**src/rtl/riscv_csr_pkg.sv**
```systemverilog
// Shared CSR-side definitions for the machine-mode interrupt controller:
// XLEN, controller defaults, FSM state encoding and the mcause helper.
package riscv_csr_pkg;

    localparam int MXLEN              = 32;
    localparam int IRQ_NUM_DEFAULT    = 16;
    localparam int CAUSE_BASE_DEFAULT = 16;
    localparam int IRQ_IDX_W          = 4;

    typedef enum logic [1:0] {
        ST_IDLE    = 2'd0,
        ST_TRAP    = 2'd1,
        ST_HANDLER = 2'd2,
        ST_RETURN  = 2'd3
    } irq_state_t;

    // Interrupt causes carry the MSB set; the low bits hold the exception code.
    function automatic logic [MXLEN-1:0] irq_mcause(input logic [MXLEN-1:0] code);
        return {1'b1, code[MXLEN-2:0]};
    endfunction

endpackage

```
**src/rtl/riscv_irq_prio.sv**
```systemverilog
// Combinational lowest-index priority encoder over the enabled pending lines.
module riscv_irq_prio
    import riscv_csr_pkg::*;
#(
    parameter int N = IRQ_NUM_DEFAULT
) (
    input  logic [N-1:0]           req_i,
    output logic                   valid_o,
    output logic [IRQ_IDX_W-1:0]   idx_o
);

    always_comb begin
        valid_o = 1'b0;
        idx_o   = '0;
        // Scan downwards so the lowest set bit is the last one written.
        for (int i = N - 1; i >= 0; i--) begin
            if (req_i[i]) begin
                valid_o = 1'b1;
                idx_o   = IRQ_IDX_W'(i);
            end
        end
    end

endmodule

```
**src/rtl/riscv_irq_ctrl.sv**
```systemverilog
// Machine-mode external interrupt controller: edge capture, pending tracking,
// trap entry with direct/vectored mtvec, and mret return redirect.
//
// state      | meaning
// -----------+--------------------------------------------------------------
// ST_IDLE    | waiting for an enabled pending line and an instruction boundary
// ST_TRAP    | one cycle: trap pulse, acknowledge, redirect to the handler
// ST_HANDLER | handler running; no nesting, pending lines keep accumulating
// ST_RETURN  | one cycle: redirect to mepc after mret
module riscv_irq_ctrl
    import riscv_csr_pkg::*;
#(
    parameter int IRQ_NUM    = IRQ_NUM_DEFAULT,
    parameter int CAUSE_BASE = CAUSE_BASE_DEFAULT
) (
    input  logic                 clk_i,
    input  logic                 rstn_i,
    input  logic [IRQ_NUM-1:0]   irq_i,
    input  logic [MXLEN-1:0]     mie_i,
    input  logic [MXLEN-1:0]     mtvec_i,
    input  logic [MXLEN-1:0]     mepc_i,
    input  logic                 ready_i,
    input  logic                 mret_i,
    output logic                 trap_o,
    output logic [MXLEN-1:0]     mcause_o,
    output logic                 redirect_o,
    output logic [MXLEN-1:0]     target_o,
    output logic [IRQ_NUM-1:0]   irq_ack_o
);

    irq_state_t             state_q, state_d;
    logic [IRQ_NUM-1:0]     sync_q, prev_q;
    logic [IRQ_NUM-1:0]     pend_q, pend_d;
    logic [IRQ_NUM-1:0]     rise;
    logic [IRQ_NUM-1:0]     pend_en;
    logic [1:0]             arm_q;
    logic [IRQ_IDX_W-1:0]   idx_q, idx_d;
    logic [MXLEN-1:0]       mcause_q, mcause_d;
    logic                   prio_valid;
    logic [IRQ_IDX_W-1:0]   prio_idx;
    logic [MXLEN-1:0]       new_code, trap_code, tvec_base, tvec_target;
    logic                   mie_unused;

    // Edge detection stays disarmed until sync_q and prev_q both hold real
    // samples, so a line already high at reset release is not an edge.
    assign rise    = arm_q[1] ? (sync_q & ~prev_q) : '0;
    assign pend_en = pend_q & mie_i[CAUSE_BASE +: IRQ_NUM];

    riscv_irq_prio #(.N(IRQ_NUM)) u_prio (
        .req_i   (pend_en),
        .valid_o (prio_valid),
        .idx_o   (prio_idx)
    );

    assign new_code    = MXLEN'(CAUSE_BASE) + MXLEN'(prio_idx);
    assign trap_code   = MXLEN'(CAUSE_BASE) + MXLEN'(idx_q);
    assign tvec_base   = {mtvec_i[MXLEN-1:2], 2'b00};
    assign tvec_target = (mtvec_i[1:0] == 2'b01) ? tvec_base + (trap_code << 2) : tvec_base;
    assign mcause_o    = mcause_q;
    assign mie_unused  = ^mie_i;

    always_ff @(posedge clk_i) begin
        if (!rstn_i) begin
            state_q  <= ST_IDLE;
            sync_q   <= '0;
            prev_q   <= '0;
            arm_q    <= '0;
            pend_q   <= '0;
            idx_q    <= '0;
            mcause_q <= '0;
        end else begin
            state_q  <= state_d;
            sync_q   <= irq_i;
            prev_q   <= sync_q;
            arm_q    <= {arm_q[0], 1'b1};
            pend_q   <= pend_d;
            idx_q    <= idx_d;
            mcause_q <= mcause_d;
        end
    end

    always_comb begin
        state_d    = state_q;
        idx_d      = idx_q;
        mcause_d   = mcause_q;
        trap_o     = 1'b0;
        redirect_o = 1'b0;
        irq_ack_o  = '0;
        target_o   = '0;
        case (state_q)
            ST_IDLE: begin
                if (prio_valid && ready_i) begin
                    state_d  = ST_TRAP;
                    idx_d    = prio_idx;
                    mcause_d = irq_mcause(new_code);
                end
            end
            ST_TRAP: begin
                trap_o     = 1'b1;
                redirect_o = 1'b1;
                irq_ack_o  = IRQ_NUM'(1) << idx_q;
                target_o   = tvec_target;
                state_d    = ST_HANDLER;
            end
            ST_HANDLER: begin
                if (mret_i) state_d = ST_RETURN;
            end
            ST_RETURN: begin
                redirect_o = 1'b1;
                target_o   = mepc_i;
                state_d    = ST_IDLE;
            end
            default: state_d = ST_IDLE;
        endcase
        // A fresh edge in the acknowledge cycle survives the clear.
        pend_d = (pend_q & ~irq_ack_o) | rise;
    end

endmodule

```
**config.mk**
```make
export PLATFORM = ihp-sg13g2
export DESIGN_NAME = riscv_irq_ctrl
export DESIGN_NICKNAME = d
export VERILOG_FILES = /design/src/rtl/riscv_csr_pkg.sv /design/src/rtl/riscv_irq_prio.sv /design/src/rtl/riscv_irq_ctrl.sv
export SDC_FILE = /design/constraint.sdc
export NUM_CORES = 1
export LEC_CHECK = 0
export ABC_AREA = 1
export BUFFER_PORTS_ARGS = -buffer_cell sg13g2_buf_2
export CORE_MARGIN = 20
export CORE_UTILIZATION = 53
export CTS_BUF_LIST = sg13g2_buf_2 sg13g2_buf_4 sg13g2_buf_8
export DETAILED_ROUTE_END_ITERATION = 8
export HOLD_SLACK_MARGIN = 0.15
export PLACE_DENSITY = 0.89
export SYNTH_ARGS = -nofsm -noshare
export SYNTH_HDL_FRONTEND = slang
export SYNTH_SLANG_ARGS = --single-unit
```
**constraint.sdc**
```tcl
create_clock -name clk_i -period 7.1 [get_ports clk_i]
set_input_delay 1.42 -clock clk_i [delete_from_list [all_inputs] [get_ports clk_i]]
set_output_delay 1.42 -clock clk_i [all_outputs]
set_load 0.03 [all_outputs]
```
==> results.py, run 1 <==
metrics = {
    "status": {
        "status": "complete, but fails checks",
        "violations": "fanout limit",
    },
    "setup_path": {
        "cp_slowest_stage_delay_ns": 0.30,
        "r2r_setup_slack_ns": 5.79,
        "cp-start-kind": "input pin",
        "critPathMaxFanout": 8,
        "arrival_ns": 4.38,
        "crit_required_ns": 5.68,
        "cpMaxStageDelayCell": "nand4_1",
        "cp_cell_sequence": "buf_2 > nor2b_1 > inv_1 > nor2b_1 > nand4_1 > nor3_2 > nand4_1 > nor3_2 > nand4_1 > nor3_2 > nand4_1 > nor3_2 > nand2_1 > nand2b_1 > nand3_1 > o21ai_1 > buf_2",
        "crit_type": "in -> out",
        "worstSetupEndpointType": "output pin",
    },
    "synth": {
        "yosysTopAreaCell": "dfrbpq_1",
        "syn_avg_cell_area_um2": 12.7,
        "yosys.area.top_type_share": 0.426,
        "netlist_instances": 516,
        "synth_cell_types": 28,
        "synthesis.area_mm2": 0.00655,
        "ys_warn_count": 1,
        "yosysSeqAreaShare": 0.426,
        "synth.top_cells.by_area": "dfrbpq_1 (43%), nand2_1 (10%), o21ai_1 (8.7%)",
        "synth_seq_cells": 57,
    },
    "floorplan": {
        "pin_count": 198,
        "core_mm2": 0.0117,
        "die_h_um": 151,
        "start_util": 0.558,
        "well_tap_count": 0,
        "dieArea_mm2": 0.0229,
        "rows": 28,
        "die_w_um": 151,
    },
    "global_routing": {
        "antenna_found_initial": 0,
        "overflow": 0,
        "grt_use_total": 0.0957,
        "grt_pass1_wl_um": 23800,
        "grt_max_degree": 17,
        "grt_pass1_vias": 3522,
    },
    "final_layout": {
        "final_nets": 863,
        "drive_gt1_frac": 0.243,
        "fillers": 590,
        "n_antenna_cell": 0,
        "finalNonFillerCells": 752,
        "multi_input_area_mm2": 0.00282,
        "seq_area_mm2": 0.00279,
        "syn_to_final_growth_pct": 33.0,
        "postLayoutCoreUtil": 0.743,
    },
    "timing": {
        "rsz0062_at_grt": "no",
        "drv_fanout": 1,
        "fin_worst_skew_ns": 0.00472,
        "setup_viol_count_final": 0,
        "fmax_ghz": 0.172,
        "final_hold_viol_count": 0,
        "setup_tns_ns": 0,
        "relSlewSlack": 0.878,
        "period_needed_ns": 5.80,
        "fin_crit_sh": 0.817,
        "tightest_slew_ns": 0.305,
        "slew_violations": 0,
    },
    "routing": {
        "postRouteAntennaNets": 0,
        "wl_um": 16700,
        "dr.pass1.iters": 4,
        "vias": 3773,
        "wl_per_cell_um": 22.3,
        "first_iter_violations": 212,
        "routed_via_density": 5.02,
        "drc": 0,
    },
    "power_and_ir_drop": {
        "switchingPower_mw": 0.178,
        "swShare": 0.210,
        "power.leakage_nw": 235,
        "seqPwrFrac": 0.541,
        "combPwrFrac": 0.146,
        "p_per_area_mw_per_mm2": 97.1,
        "pwr-share-clk": 0.313,
        "p_int_mw": 0.668,
        "ir_worst_vdd_mv": 1.25,
    },
    "placed_design": {
        "place_inst": 728,
        "port_buffers": 155,
        "place_congestion": 0.542,
        "dp_hpwl_um": 14300,
    },
    "clocking": {
        "post-cts-setup-buffers": 0,
        "htreeDepth": 4,
        "cts_sinks": 57,
        "cts-root-buf": "buf_4",
        "numCtsBuffers": 17,
        "clockBufferDepth": 2,
        "clock_latency_ns": 0.33,
        "cts_hold_buf": 0,
        "cts_tree": "done",
        "path_clk_slew_ns": 0.03,
        "cts_resized": 0,
    },
    "worst_hold_path": {
        "hp-class": "reg -> reg",
    },
    "job": {
        "max-cap-violations": 0,
    },
}
## worst paths after layout
check | from | endpoint | cells past startpoint
setup / recovery | mtvec_i[0] | target_o[28] | 17
hold / removal | arm_q[0] | arm_q[1] | 2
setup reg to reg | pend_q[15] | idx_q[0] | 13
hold reg to reg | arm_q[0] | arm_q[1] | 2
## cells in the mapped netlist (all sizes together)
cell / count
nand2: 96
inv: 90
o21ai: 63
dfrbpq: 57
buf: 48
nor2: 37
a21oi: 31
nand3: 30
nand3b: 16
nand2b: 14
nor2b: 8
nor3: 7
a21o: 5
nand4: 5
a22oi: 2
xnor2: 2
and2: 1
and3: 1
tiehi: 1
tielo: 1
xor2: 1
## stage by stage
stage          area (um2)  setup slack [ns]  hold slack [ns]  total power, mW
2_1_floorplan        7140              2.15            0.241            0.542
3_5_place_dp         8280              1.36            0.256            0.582
6_report             8710              1.30            0.264            0.846
4_1_cts              8710              1.34            0.266            0.848
3_3_place_gp         8280              1.55            0.244            0.578
5_1_grt              8710              1.01            0.273            0.874
## flip-flops by register name, summed over array words and instances, names as in the netlist
register / cells
arm_q: 2
mcause_o: 2
sync_q: 16
prev_q: 16
idx_q: 3
state_q: 2
pend_q: 16
## cell usage in the layout, fill, tap and decap left out, types with 2 or more instances in the layout
cell	synthesis	final
buf_1	42	24
buf_2	1	155
a22oi_1	2	2
nand3b_1	16	16
o21ai_1	63	63
inv_1	90	97
nor2_1	37	37
nand2b_2	2	2
a21oi_1	31	31
nor3_2	4	4
nand2_1	91	91
a21o_1	5	5
dfrbpq_1	57	57
nor2b_1	8	8
xnor2_1	2	2
nand2_2	5	5
nor3_1	3	3
nand3_1	30	30
nand4_1	5	5
nand2b_1	12	12
tiehi	1	57
tielo	1	26
buf_8	2	16
## power groups by stage
stage	logic (mW)	clock network [mW]	registers, mW
6_report	0.123	0.265	0.458
5_1_grt	0.134	0.281	0.459
4_1_cts	0.121	0.269	0.458
3_5_place_dp	0.120	0	0.462
3_3_place_gp	0.117	0	0.461
2_1_floorplan	0.0783	0	0.464
## worst max-delay path, delay by kind of cell
| family | cells | cell delay (ns) |
|---|---|---|
| simple gates | 13 | 2.53 |
| buf+inv | 3 | 0.36 |
| compound gates | 1 | 0.06 |
## layout make-up
| type | count | share of cell area |
|---|---|---|
| Multi-Input combinational cell | 319 | 0.324 |
| Sequential cell | 57 | 0.320 |
| Timing Repair Buffer | 179 | 0.181 |
| Tie cell | 83 | 0.0691 |
| Inverter | 90 | 0.0562 |
| Clock buffer | 17 | 0.0450 |
| Clock inverter | 7 | 0.00437 |
## cells by family (layout without fill, tap and decap cells)
kind of cell | count (synthesis) | after routing | share of synthesized area
and+or+nand+nor | 215 | 215 | 0.281
buffers and inverters | 138 | 293 | 0.141
AOI/OAI and AO/OA | 101 | 101 | 0.143
DFF | 57 | 57 | 0.426
xor gates and xnor gates | 3 | 3 | 0.00665
other | 2 | 83 | 0.00222
## routing by layer
metal,global-route usage,wire length [um],vias to the layer above
Metal1,-,-,2026
Metal2,0.257,9020,1624
Metal3,0.139,7120,121
Metal4,0.00143,603,2
Metal5,0,4,-
Power figures use the tool's default switching activity.
==> run 2: changes to the inputs <==
- CORE_UTILIZATION: 53 -> 45
- PLACE_DENSITY: 0.89 -> 0.8
- clock period: 7.1 -> 5.1 ns (I/O delays scaled with it)
==> results.py, run 2 (same netlist as run 1, synthesis figures left out) <==
metrics = {
    "status": {
        "status": "complete, but fails checks",
        "violations": "fanout limit",
    },
    "power_and_ir_drop": {
        "swShare": 0.208,
        "power.leakage_nw": 385,
        "seqPwrFrac": 0.542,
        "combPwrFrac": 0.146,
        "pwr-share-clk": 0.312,
        "power_mw": 1.18,
        "p_int_mw": 0.931,
        "p_per_area_mw_per_mm2": 135,
        "ir_worst_vdd_mv": 2.35,
        "switchingPower_mw": 0.244,
    },
    "clocking": {
        "cts-root-buf": "buf_4",
        "clock_latency_ns": 0.33,
        "cts_resized": 0,
        "htreeDepth": 4,
        "cts_tree": "done",
        "path_clk_slew_ns": 0.03,
        "cts_hold_buf": 0,
        "clockBufferDepth": 2,
        "post-cts-setup-buffers": 0,
        "numCtsBuffers": 17,
        "cts_sinks": 57,
    },
    "routing": {
        "first_iter_violations": 210,
        "wl_metal3_um": 7120,
        "drc": 0,
        "routed_via_density": 4.93,
        "dr_wl_metal4_um": 474,
        "postRouteAntennaNets": 0,
        "wl_um": 16000,
        "wl_per_cell_um": 21.3,
        "vias": 3713,
        "routedLengthmetal2_um": 8440,
        "dr.pass1.iters": 4,
    },
    "timing": {
        "slew_violations": 0,
        "fin_worst_skew_ns": 0.0115,
        "final_hold_viol_count": 0,
        "drv_fanout": 1,
        "period_needed_ns": 4.81,
        "relSlewSlack": 0.888,
        "rsz0062_at_grt": "no",
        "tightest_slew_ns": 0.282,
        "setup_tns_ns": 0,
        "setup_viol_count_final": 0,
        "fmax_ghz": 0.208,
        "fin_crit_sh": 0.944,
    },
    "global_routing": {
        "grt_use_total": 0.0806,
        "grt_pass1_wl_um": 23200,
        "grt_pass1_vias": 3535,
        "grt_max_degree": 17,
        "antenna_found_initial": 0,
        "overflow": 0,
    },
    "setup_path": {
        "crit_type": "in -> out",
        "r2r_start": "state_q[0]",
        "cpMaxStageDelayCell": "nand4_1",
        "cp-start-kind": "input pin",
        "worstSetupEndpointType": "output pin",
        "cp_cell_sequence": "buf_2 > nand2_1 > nor2b_1 > nand2_2 > nand2_2 > nand2_2 > nand2_2 > nand4_1 > nor3_2 > nand4_1 > nor3_2 > nand4_1 > nor3_2 > nand4_1 > nor3_2 > nand3_1 > nand2b_2 > nand3_1 > nand2_1 > buf_2",
        "r2r_setup_slack_ns": 3.76,
        "arrival_ns": 3.79,
        "reg2reg_depth": 7,
        "r2r-end": "pend_q[14]",
        "cp_slowest_stage_delay_ns": 0.28,
        "critPathMaxFanout": 7,
        "crit_required_ns": 4.08,
    },
    "placed_design": {
        "dp_hpwl_um": 13900,
        "port_buffers": 155,
        "place_congestion": 0.607,
        "dpl_cell_area_mm2": 0.00829,
    },
    "final_layout": {
        "post-route-cell-area_mm2": 0.00872,
        "syn_to_final_growth_pct": 33.1,
        "layout_commonest_cell": "buf_2",
        "fillers": 774,
        "n_antenna_cell": 0,
        "final_cell_mix": "buf_2 (155), inv_1 (97), nand2_1 (91)",
        "reg.largest.list": "pend_q (16), prev_q (16), sync_q (16)",
        "postLayoutCoreUtil": 0.618,
        "final_nets": 864,
        "drive_gt1_frac": 0.243,
    },
    "worst_hold_path": {
        "hold_depth": 2,
        "min_from": "arm_q[0]",
        "worstHoldEndpoint": "arm_q[1]",
        "hp-class": "reg -> reg",
    },
    "floorplan": {
        "core_mm2": 0.0141,
        "pin_count": 198,
        "die_w_um": 161,
        "rows": 31,
        "start_util": 0.464,
        "dieArea_mm2": 0.0258,
        "well_tap_count": 0,
        "die_h_um": 161,
    },
    "job": {
        "max-cap-violations": 0,
    },
}
## run 2: how the worst max path moves through the flow
stage / startpoint / to / slack [ns]
global placement: mtvec_i[2] / target_o[29] / 0.50
global route: mtvec_i[2] / target_o[29] / 0.08
CTS: mtvec_i[2] / target_o[29] / 0.33
finish: mtvec_i[4] / target_o[29] / 0.29
floorplan: mtvec_i[2] / target_o[28] / 0.95
detailed placement: mtvec_i[2] / target_o[29] / 0.32
## run 2: area by class of cell
class / instances / area (um2) / area share
timing repair buffer: 180 / 1590 / 0.182
inverter: 90 / 490 / 0.0562
multi-input combinational: 319 / 2820 / 0.323
clock inverter: 7 / 38.1 / 0.00437
clock buffer: 17 / 392 / 0.0449
tie: 83 / 602 / 0.0691
sequential: 57 / 2790 / 0.320
## run 2: stage by stage
step	hold slack, ns	setup slack, ns	instances
after global routing	0.255	0.0832	753
after floorplan	0.241	0.951	597
after CTS	0.248	0.331	753
after global placement	0.243	0.499	729
after detailed placement	0.248	0.320	729
final	0.253	0.285	753
## run 2: routing by layer
metal,global-route usage,share of wire
Metal2,0.204,0.53
Metal3,0.128,0.44
Metal4,0,0.030
Metal5,0,0
## run 2: power by group through the flow
stage | logic (mW) | clock network (mW) | registers [mW]
floorplan | 0.109 | 0 | 0.645
finish | 0.172 | 0.366 | 0.637
detailed placement | 0.168 | 0 | 0.643
CTS | 0.169 | 0.374 | 0.637
global placement | 0.164 | 0 | 0.642
global route | 0.187 | 0.396 | 0.638
## run 2: critical path: cells and delay by family
family / cells / cell delay [ns]
AND/OR/NAND/NOR: 18 / 2.57
buffers and inverters: 2 / 0.19
==> run 3: changes to the inputs <==
- CTS_BUF_LIST: sg13g2_buf_2 sg13g2_buf_4 sg13g2_buf_8 -> sg13g2_buf_8
- MAX_ROUTING_LAYER: unset -> Metal4
==> results.py, run 3 (same netlist as run 1, synthesis figures left out) <==
metrics = {
    "floorplan": {
        "dieArea_mm2": 0.0258,
        "die_h_um": 161,
        "core_mm2": 0.0141,
        "well_tap_count": 0,
        "pin_count": 198,
        "start_util": 0.464,
        "die_w_um": 161,
        "rows": 31,
    },
    "job": {
        "max-cap-violations": 0,
    },
    "placed_design": {
        "place_inst": 729,
        "dp_hpwl_um": 13900,
        "port_buffers": 155,
        "place_congestion": 0.763,
    },
    "clocking": {
        "cts_hold_buf": 0,
        "cts_sinks": 57,
        "cts_resized": 0,
        "path_clk_slew_ns": 0.03,
        "clockBufferDepth": 2,
        "cts-root-buf": "buf_8",
        "numCtsBuffers": 17,
        "post-cts-setup-buffers": 0,
        "htreeDepth": 4,
        "clock_latency_ns": 0.22,
        "cts_tree": "done",
    },
    "routing": {
        "dr_wl_metal4_um": 487,
        "routed_via_density": 4.92,
        "dr.pass1.iters": 4,
        "routedLengthmetal2_um": 8410,
        "wl_metal3_um": 7110,
        "first_iter_violations": 264,
        "drc": 0,
        "postRouteAntennaNets": 0,
        "vias": 3701,
        "wl_um": 16000,
        "wl_per_cell_um": 21.2,
    },
    "worst_hold_path": {
        "worstHoldEndpoint": "arm_q[1]",
        "min_from": "arm_q[0]",
        "hp-class": "reg -> reg",
        "hold_depth": 2,
    },
    "power_and_ir_drop": {
        "power.leakage_nw": 385,
        "p_per_area_mw_per_mm2": 135,
        "ir_worst_vdd_mv": 2.33,
    },
    "setup_path": {
        "crit_buf_inv": 2,
        "cp_cell_sequence": "buf_2 > nand2_1 > nor2b_1 > nand2_2 > nand2_2 > nand2_2 > nand2_2 > nand4_1 > nor3_2 > nand4_1 > nor3_2 > nand4_1 > nor3_2 > nand4_1 > nor3_2 > nand3_1 > nand2b_2 > nand3_1 > nand2_1 > buf_2",
        "crit_family": "simple AND/OR/NAND/NOR gates",
        "reg2reg_depth": 7,
        "r2r_setup_slack_ns": 3.77,
        "cp-start-kind": "input pin",
        "crit_required_ns": 4.08,
        "r2r-end": "pend_q[14]",
        "cpMaxStageDelayCell": "nand4_1",
        "crit_type": "in -> out",
        "cp_slowest_stage_delay_ns": 0.28,
        "arrival_ns": 3.80,
        "r2r_start": "state_q[0]",
        "worstSetupEndpointType": "output pin",
        "critPathMaxFanout": 7,
    },
    "timing": {
        "drv_fanout": 1,
        "fin_worst_skew_ns": 0.00408,
        "relSlewSlack": 0.889,
        "setup_tns_ns": 0,
        "rsz0062_at_grt": "no",
        "setup_viol_count_final": 0,
        "period_needed_ns": 4.82,
        "final_hold_viol_count": 0,
        "slew_violations": 0,
        "fin_crit_sh": 0.944,
        "fmax_ghz": 0.208,
        "tightest_slew_ns": 0.279,
    },
    "global_routing": {
        "overflow": 0,
        "antenna_found_initial": 0,
        "grt_pass1_wl_um": 23300,
        "grt_pass1_vias": 3541,
        "grt_use_total": 0.112,
        "grt_max_degree": 17,
    },
    "final_layout": {
        "n_antenna_cell": 0,
        "reg.largest.list": "pend_q (16), prev_q (16), sync_q (16)",
        "final_cell_mix": "buf_2 (155), inv_1 (97), nand2_1 (91)",
        "finalNonFillerCells": 753,
        "layout_commonest_cell": "buf_2",
        "final_nets": 864,
        "syn_to_final_growth_pct": 33.3,
        "drive_gt1_frac": 0.243,
        "fillers": 772,
    },
    "status": {
        "violations": "fanout limit",
        "status": "complete, but fails checks",
    },
}
[run 3: cell count changes in the layout (fill, tap and decap cells not counted)]
cell,before,now
buf_8,16,17
buf_4,1,0
[run 3: routing by layer]
| metal | track usage | part of all wire | vias to the layer above |
|---|---|---|---|
| Metal3 | 0.128 | 0.44 | 91 |
| Metal4 | 0 | 0.030 | 0 |
| Metal1 | - | - | 2033 |
| Metal5 | - | 0 | - |
| Metal2 | 0.204 | 0.53 | 1577 |
[run 3: cell type report]
type	instances	area [um2]	area share
Inverter	90	490	0.0561
Sequential cell	57	2790	0.320
Clock inverter	7	38.1	0.00436
Clock buffer	17	401	0.0459
Timing Repair Buffer	180	1590	0.182
Multi-Input combinational cell	319	2820	0.323
Tie cell	83	602	0.0690
[run 3: worst max-delay path by stage]
| stage | end | depth (start not counted) | startpoint |
|---|---|---|---|
| after floorplan | target_o[28] | 18 | mtvec_i[2] |
| after global placement | target_o[29] | 20 | mtvec_i[2] |
| after detailed placement | target_o[29] | 20 | mtvec_i[2] |
| after CTS | target_o[29] | 20 | mtvec_i[2] |
| after global routing | target_o[29] | 20 | mtvec_i[2] |
| final | target_o[29] | 20 | mtvec_i[4] |
[run 3: worst register-to-register path, stage by stage (launching register included)]
cell and delay (ns):
dfrbpq_1 0.20, inv_1 0.05, nor2_1 0.15, nand2_1 0.25, buf_1 0.19, buf_1 0.15, o21ai_1 0.12, a21oi_1 0.10
[run 3: power by group]
part           internal (mW)  switching, mW  total, mW
combinational         0.0608          0.111      0.171
sequential             0.631        0.00708      0.638
clock                  0.246          0.126      0.372
total                  0.937          0.244       1.18
[run 3: stage by stage]
stage          hold slack (ns)  power (mW)  instance area, um2  setup slack [ns]  utilization
2_1_floorplan            0.241       0.754                7140             0.951            -
3_3_place_gp             0.243       0.806                8290             0.499        0.587
3_5_place_dp             0.248       0.811                8290             0.320        0.587
4_1_cts                  0.245        1.19                8730             0.331        0.618
5_1_grt                  0.264        1.23                8730            0.0833        0.618
6_report                 0.256        1.18                8730             0.283        0.618
